<file path="config.mk">
export PLATFORM = asap7
export DESIGN_NAME = dmem_arbiter
export DESIGN_NICKNAME = d
export VERILOG_FILES = /design/src/rtl/dmem_arb_pkg.sv /design/src/rtl/dmem_rr_pick.sv /design/src/rtl/dmem_arbiter.sv
export SDC_FILE = /design/constraint.sdc
export NUM_CORES = 1
export LEC_CHECK = 0
export BUFFER_PORTS_ARGS = -buffer_cell BUFx2_ASAP7_75t_R
export CORE_MARGIN = 1.5
export CORE_UTILIZATION = 54
export CORNER = BC
export DETAILED_ROUTE_END_ITERATION = 8
export HOLD_SLACK_MARGIN = 3.0
export PLACE_DENSITY = 0.89
export SLEW_MARGIN = 0
export SYNTH_ARGS = -nofsm -noshare
export SYNTH_HDL_FRONTEND = slang
export SYNTH_SLANG_ARGS = --single-unit
</file>
<file path="constraint.sdc">
# times in ps, capacitances in fF
create_clock -name clk -period 570 [get_ports clk]
set_input_delay 57 -clock clk [delete_from_list [all_inputs] [get_ports clk]]
set_output_delay 57 -clock clk [all_outputs]
set_load 2 [all_outputs]
</file>
<file path="src/rtl/dmem_arb_pkg.sv">
// Shared types for the two-master data-memory arbiter.
package dmem_arb_pkg;

   typedef enum logic [1:0] {IDLE, ISSUE, RESP} arb_state_t;

   typedef logic master_id_t;

endpackage

</file>
<file path="src/rtl/dmem_rr_pick.sv">
// Combinational two-way picker: round robin on contention, with a bounded
// burst extension for the last winner while it keeps asserting lock.
module dmem_rr_pick
   import dmem_arb_pkg::*;
#(
   parameter int MAX_BURST = 4,
   parameter int CW        = $clog2(MAX_BURST) + 1
) (
   input  logic [1:0]    req,
   input  logic [1:0]    lock,
   input  master_id_t    last,
   input  logic [CW-1:0] burst_cnt,
   output master_id_t    winner,
   output logic          any,
   output logic          extend
);

   always_comb begin
      any    = |req;
      // The last winner may keep the bus only while its run is below the cap
      extend = req[last] && lock[last] && (32'(burst_cnt) < MAX_BURST - 1);
      if (&req) begin
         winner = extend ? last : ~last;
      end else begin
         winner = req[1];
      end
   end

endmodule

</file>
<file path="src/rtl/dmem_arbiter.sv">
// Two-master arbiter for the shared data RAM / MMIO port: grant in IDLE,
// memory access in ISSUE, completion pulse with captured read data in RESP.
module dmem_arbiter
   import dmem_arb_pkg::*;
#(
   parameter int AW        = 32,
   parameter int DW        = 32,
   parameter int MAX_BURST = 4
) (
   input  logic          clk,
   input  logic          reset,
   input  logic          m0_req,
   input  logic          m0_lock,
   input  logic          m0_we,
   input  logic [AW-1:0] m0_addr,
   input  logic [DW-1:0] m0_wdata,
   output logic          m0_gnt,
   output logic          m0_done,
   output logic [DW-1:0] m0_rdata,
   input  logic          m1_req,
   input  logic          m1_lock,
   input  logic          m1_we,
   input  logic [AW-1:0] m1_addr,
   input  logic [DW-1:0] m1_wdata,
   output logic          m1_gnt,
   output logic          m1_done,
   output logic [DW-1:0] m1_rdata,
   output logic          mem_we,
   output logic [AW-1:0] mem_addr,
   output logic [DW-1:0] mem_wdata,
   input  logic [DW-1:0] mem_rdata
);

   localparam int CW = $clog2(MAX_BURST) + 1;

   arb_state_t    state_q,     state_d;
   master_id_t    cmd_id_q,    cmd_id_d;
   logic          cmd_we_q,    cmd_we_d;
   logic [AW-1:0] cmd_addr_q,  cmd_addr_d;
   logic [DW-1:0] cmd_wdata_q, cmd_wdata_d;
   logic [DW-1:0] rdata_q,     rdata_d;
   master_id_t    last_q,      last_d;
   logic [CW-1:0] burst_cnt_q, burst_cnt_d;

   master_id_t winner;
   logic       any;
   logic       extend;

   dmem_rr_pick #(
      .MAX_BURST (MAX_BURST),
      .CW        (CW)
   ) u_pick (
      .req       ({m1_req, m0_req}),
      .lock      ({m1_lock, m0_lock}),
      .last      (last_q),
      .burst_cnt (burst_cnt_q),
      .winner    (winner),
      .any       (any),
      .extend    (extend)
   );

   always_comb begin
      state_d     = state_q;
      cmd_id_d    = cmd_id_q;
      cmd_we_d    = cmd_we_q;
      cmd_addr_d  = cmd_addr_q;
      cmd_wdata_d = cmd_wdata_q;
      rdata_d     = rdata_q;
      last_d      = last_q;
      burst_cnt_d = burst_cnt_q;
      m0_gnt      = 1'b0;
      m1_gnt      = 1'b0;
      m0_done     = 1'b0;
      m1_done     = 1'b0;
      m0_rdata    = '0;
      m1_rdata    = '0;
      mem_we      = 1'b0;

      case (state_q)
         IDLE: begin
            if (any) begin
               state_d     = ISSUE;
               cmd_id_d    = winner;
               cmd_we_d    = winner ? m1_we    : m0_we;
               cmd_addr_d  = winner ? m1_addr  : m0_addr;
               cmd_wdata_d = winner ? m1_wdata : m0_wdata;
               last_d      = winner;
               burst_cnt_d = extend ? burst_cnt_q + CW'(1) : '0;
               m0_gnt      = ~winner;
               m1_gnt      = winner;
            end
         end
         ISSUE: begin
            // Write strobe exists only here, so reset drops it asynchronously
            mem_we  = cmd_we_q;
            rdata_d = mem_rdata;
            state_d = RESP;
         end
         RESP: begin
            m0_done  = ~cmd_id_q;
            m1_done  = cmd_id_q;
            m0_rdata = cmd_id_q ? '0 : rdata_q;
            m1_rdata = cmd_id_q ? rdata_q : '0;
            state_d  = IDLE;
         end
         default: state_d = IDLE;
      endcase
   end

   assign mem_addr  = cmd_addr_q;
   assign mem_wdata = cmd_wdata_q;

   always_ff @(posedge clk or negedge reset) begin
      if (!reset) begin
         state_q     <= IDLE;
         cmd_id_q    <= 1'b0;
         cmd_we_q    <= 1'b0;
         cmd_addr_q  <= '0;
         cmd_wdata_q <= '0;
         rdata_q     <= '0;
         last_q      <= 1'b1;
         burst_cnt_q <= '0;
      end else begin
         state_q     <= state_d;
         cmd_id_q    <= cmd_id_d;
         cmd_we_q    <= cmd_we_d;
         cmd_addr_q  <= cmd_addr_d;
         cmd_wdata_q <= cmd_wdata_d;
         rdata_q     <= rdata_d;
         last_q      <= last_d;
         burst_cnt_q <= burst_cnt_d;
      end
   end

endmodule

</file>
==> summary.md <==
| Metric | Value |
|---|---|
| Detailed-route DRC error count | `0` |
| Total GRT Usage | `10.99%` |
| Critical path's slowest cell | `OR3x1` |
| Routed Wire Length | `between 2000 and 2500 um` |
| Kind of critical path | `reg2out` |
| Worst Skew | `3.114 ps` |
| Worst setup SP type | `flop` |
| Worst hold path type | `in2reg` |
| Mapped Cells | `about 600` |
| Clk buf depth | `2` |
| CP Data Required Time | `~510 ps` |
| Largest stage delay on the critical path | `109 ps` |
| Worst path bufs/invs | `2` |
| Maximum Capacitance Violations | `0` |
| # clock sinks | `roughly 100` |
| M2 Wirelength | `763 um` |
| Worst path cell trace | `INVx1 > OR3x1 > NOR2x1 > BUFx2` |
| Syn_area_per_cell | `around 0.14 sq um` |
| Post-synth ARST share | `100.0%` |
| Dpl hpwl | `approximately 1800 um` |
| Delay-heaviest family, CP | `simple AND/OR/NAND/NOR gates` |
| Routed vias | `about 7100` |
| Finish-stage setup viols | `0` |
| Vias per cell | `between 6 and 7` |
| #FFs+latches synth | `roughly 100` |
| Clock buffer count from CTS | `9` |
| Final RePlAce weighted congestion | `0.5749` |
| Final Hold Viols | `0` |
| Placed Area | `roughly 110 sq um` |
| Largest cells by area after synthesis | `DFFASRHQNx1 (44%), NOR2x1 (9.6%), AO31x2 (8.0%)` |
| WL per Instance | `roughly 2.1 um` |
| Row count | `46` |
| First drt pass iteration count | `4` |
| Crit Path Max Fanout | `33` |
| GRT overflow | `0` |
| Share of layout cells above drive strength 1 | `49.65%` |
| Sequential element share of the synthesized area | `44.49%` |
| Outcome | `completed` |
| Final instance area | `between 100 and 150 sq um` |
| Worst EP arrival | `289 ps` |
| H-Tree Depth | `3` |
| Io pins | `301` |
| Clk root buf | `BUFx4` |
| RSZ-0062 raised after global routing | `no` |
| Largest net degree at the start of global routing | `73` |
| Skew-Pair Late Insertion Delay | `between 40 and 50 ps` |
| I/O Buffers | `300` |
| N_diodes | `0` |
| YS warnings | `1` |
| Leading area contributor after synthesis | `DFFASRHQNx1` |
| Top-count cell post-synth | `DFFASRHQNx1` |
| Library cells used by synthesis | `27` |
| First-pass GRT wire length | `~3500 um` |
| CTS-repair resized insts | `0` |
| Vias in the first global route | `approximately 6600` |
| Die Y | `between 15 and 20 um` |
| Starting Density | `55.68%` |
| Main synth FF type | `DFFASRHQNx1` |
| Fin Setup TNS | `0 ps` |
| DR WL M3 | `roughly 950 um` |
| Synth cell count leaders | `DFFASRHQNx1 (103), NOR2x1 (96), AO21x1 (75)` |
| Nets | `approximately 1200` |
| Clock slew at reported path FFs | `between 20 and 25 ps` |
| Max IR drop VDD | `around 0.0045 V` |
| Antenna viol nets, final | `0` |
| Die Wd | `about 16 um` |
| Slew HR | `roughly 15%` |
| DRT iter0 DRCs | `roughly 150` |
| Worst Tran Pin Value | `roughly 270 ps` |
| Highest clock rate | `2.889 GHz` |
| M4 WL | `387 um` |
| Postcts setup bufs | `0` |
| Tmin final | `346.2 ps` |
| Die area | `248.0 sq um` |
| Post-synth top area share | `~44%` |
| CTS Hold Bufs | `0` |
| Total core area | `roughly 160 sq um` |
| CTS tree | `built` |
| Pwr Density | `about 14000 nW/um^2` |
| Post-Syn Area | `slightly below 90 sq um` |
| Tcrit/Tclk final | `between 60% and 70%` |
| Area growth, synth to finish | `31.53%` |
| Leak Pwr | `approximately 53 nW` |
| Slew Viols, Final | `0` |
| # fillers | `~820` |
| CP endpoint kind | `output pin` |
[report_power, final]
| part | switching, mW | internal (mW) | total, mW |
|---|---|---|---|
| clock | 0.0873 | 0.103 | 0.190 |
| sequential | 0.0918 | 0.473 | 0.565 |
| combinational | 0.446 | 0.451 | 0.897 |
| total | 0.625 | 1.03 | 1.65 |
[layout by cell type, fill, tap and decap left out, drive strengths merged]
| master | synthesis | final |
|---|---|---|
| INV | 76 | 76 |
| OA211 | 1 | 1 |
| NOR2 | 96 | 96 |
| AOI21 | 1 | 1 |
| BUF | 53 | 322 |
| NOR3 | 1 | 1 |
| OA31 | 1 | 1 |
| DFFASRHQN | 103 | 103 |
| AO31 | 30 | 30 |
| AND2 | 38 | 38 |
| AO32 | 1 | 1 |
| OR3 | 4 | 4 |
| OR2 | 1 | 1 |
| AND3 | 38 | 38 |
| NAND2 | 1 | 1 |
| OAI21 | 2 | 2 |
| AO21 | 107 | 107 |
| OA21 | 31 | 31 |
| TIEHI | 1 | 103 |
| OA22 | 30 | 30 |
[final timing paths]
kind / endpoint / cells after the start / from / slack [ps]
worst max register to register: mem_addr[18]$_DFFE_PN0P_ / 5 / burst_cnt_q[0]$_DFFE_PN0P_ / 283
worst min-delay path: rdata_q[4]$_DFFE_PN0P_ / 2 / mem_rdata[4] / 19
worst min register to register: cmd_id_q$_DFFE_PN0P_ / 1 / cmd_id_q$_DFFE_PN0P_ / 42
worst max-delay path: m1_rdata[24] / 4 / state_q[0]$_DFFE_PN0P_ / 224
min in group asynchronous: mem_addr[20]$_DFFE_PN0P_ / 1 / reset / 52
max in group asynchronous: rdata_q[16]$_DFFE_PN0P_ / 2 / reset / 397
[state kept, by name, indices dropped and copies added, names as in the netlist]
signal,cells
cmd_we_q,1
burst_cnt_q,2
rdata_q,32
last_q,1
state_q,2
mem_addr,32
cmd_id_q,1
mem_wdata,32
[cells by family after synthesis]
logic type	after synthesis	synth area share, %
flops	103	44.49
other cells	1	0.04984
buf+inv	129	8.839
simple gates	179	17.94
compound gates	204	28.68
[metal layers]
layer  vias up  GRT usage (%)
M7           -              0
M6           0              0
M5           2          6.173
M4         160          6.424
M3         619          19.07
M2        3693          23.17
M1        2661              -
[worst register-to-register path, stage delays in order, from the launching register on]
cell,delay [ps]
DFFASRHQNx1,54
OA211x2,31
NOR3x1,69
OR3x1,50
BUFx3,33
AO21x2,48
[cell type report]
type | count | area (sq um) | area share, %
multi-input cells | 383 | 40.91 | 35.44
tie cells | 103 | 4.505 | 3.903
well taps | 92 | 2.683 | 2.324
flip-flops and latches | 103 | 39.05 | 33.83
clock buffers | 16 | 2.274 | 1.970
inverters | 76 | 3.383 | 2.930
repair buffers | 306 | 22.63 | 19.60
[per-stage QoR]
| stage | hold slack [ps] | cells | utilization [%] | setup slack, ps | power (mW) |
|---|---|---|---|---|---|
| global placement | 41.17 | 1062 | 71.63 | 276.0 | 1.454 |
| detailed placement | 41.92 | 1063 | 71.79 | 273.5 | 1.467 |
| finish | 18.83 | 1079 | 73.24 | 223.8 | 1.652 |
| CTS | 17.59 | 1079 | 73.24 | 229.1 | 1.651 |
| floorplan | 31.21 | 718 | - | 347.0 | 1.260 |
| global route | 15.66 | 1079 | 73.24 | 216.6 | 1.704 |
Note: power is estimated with default switching activity, not from simulation.
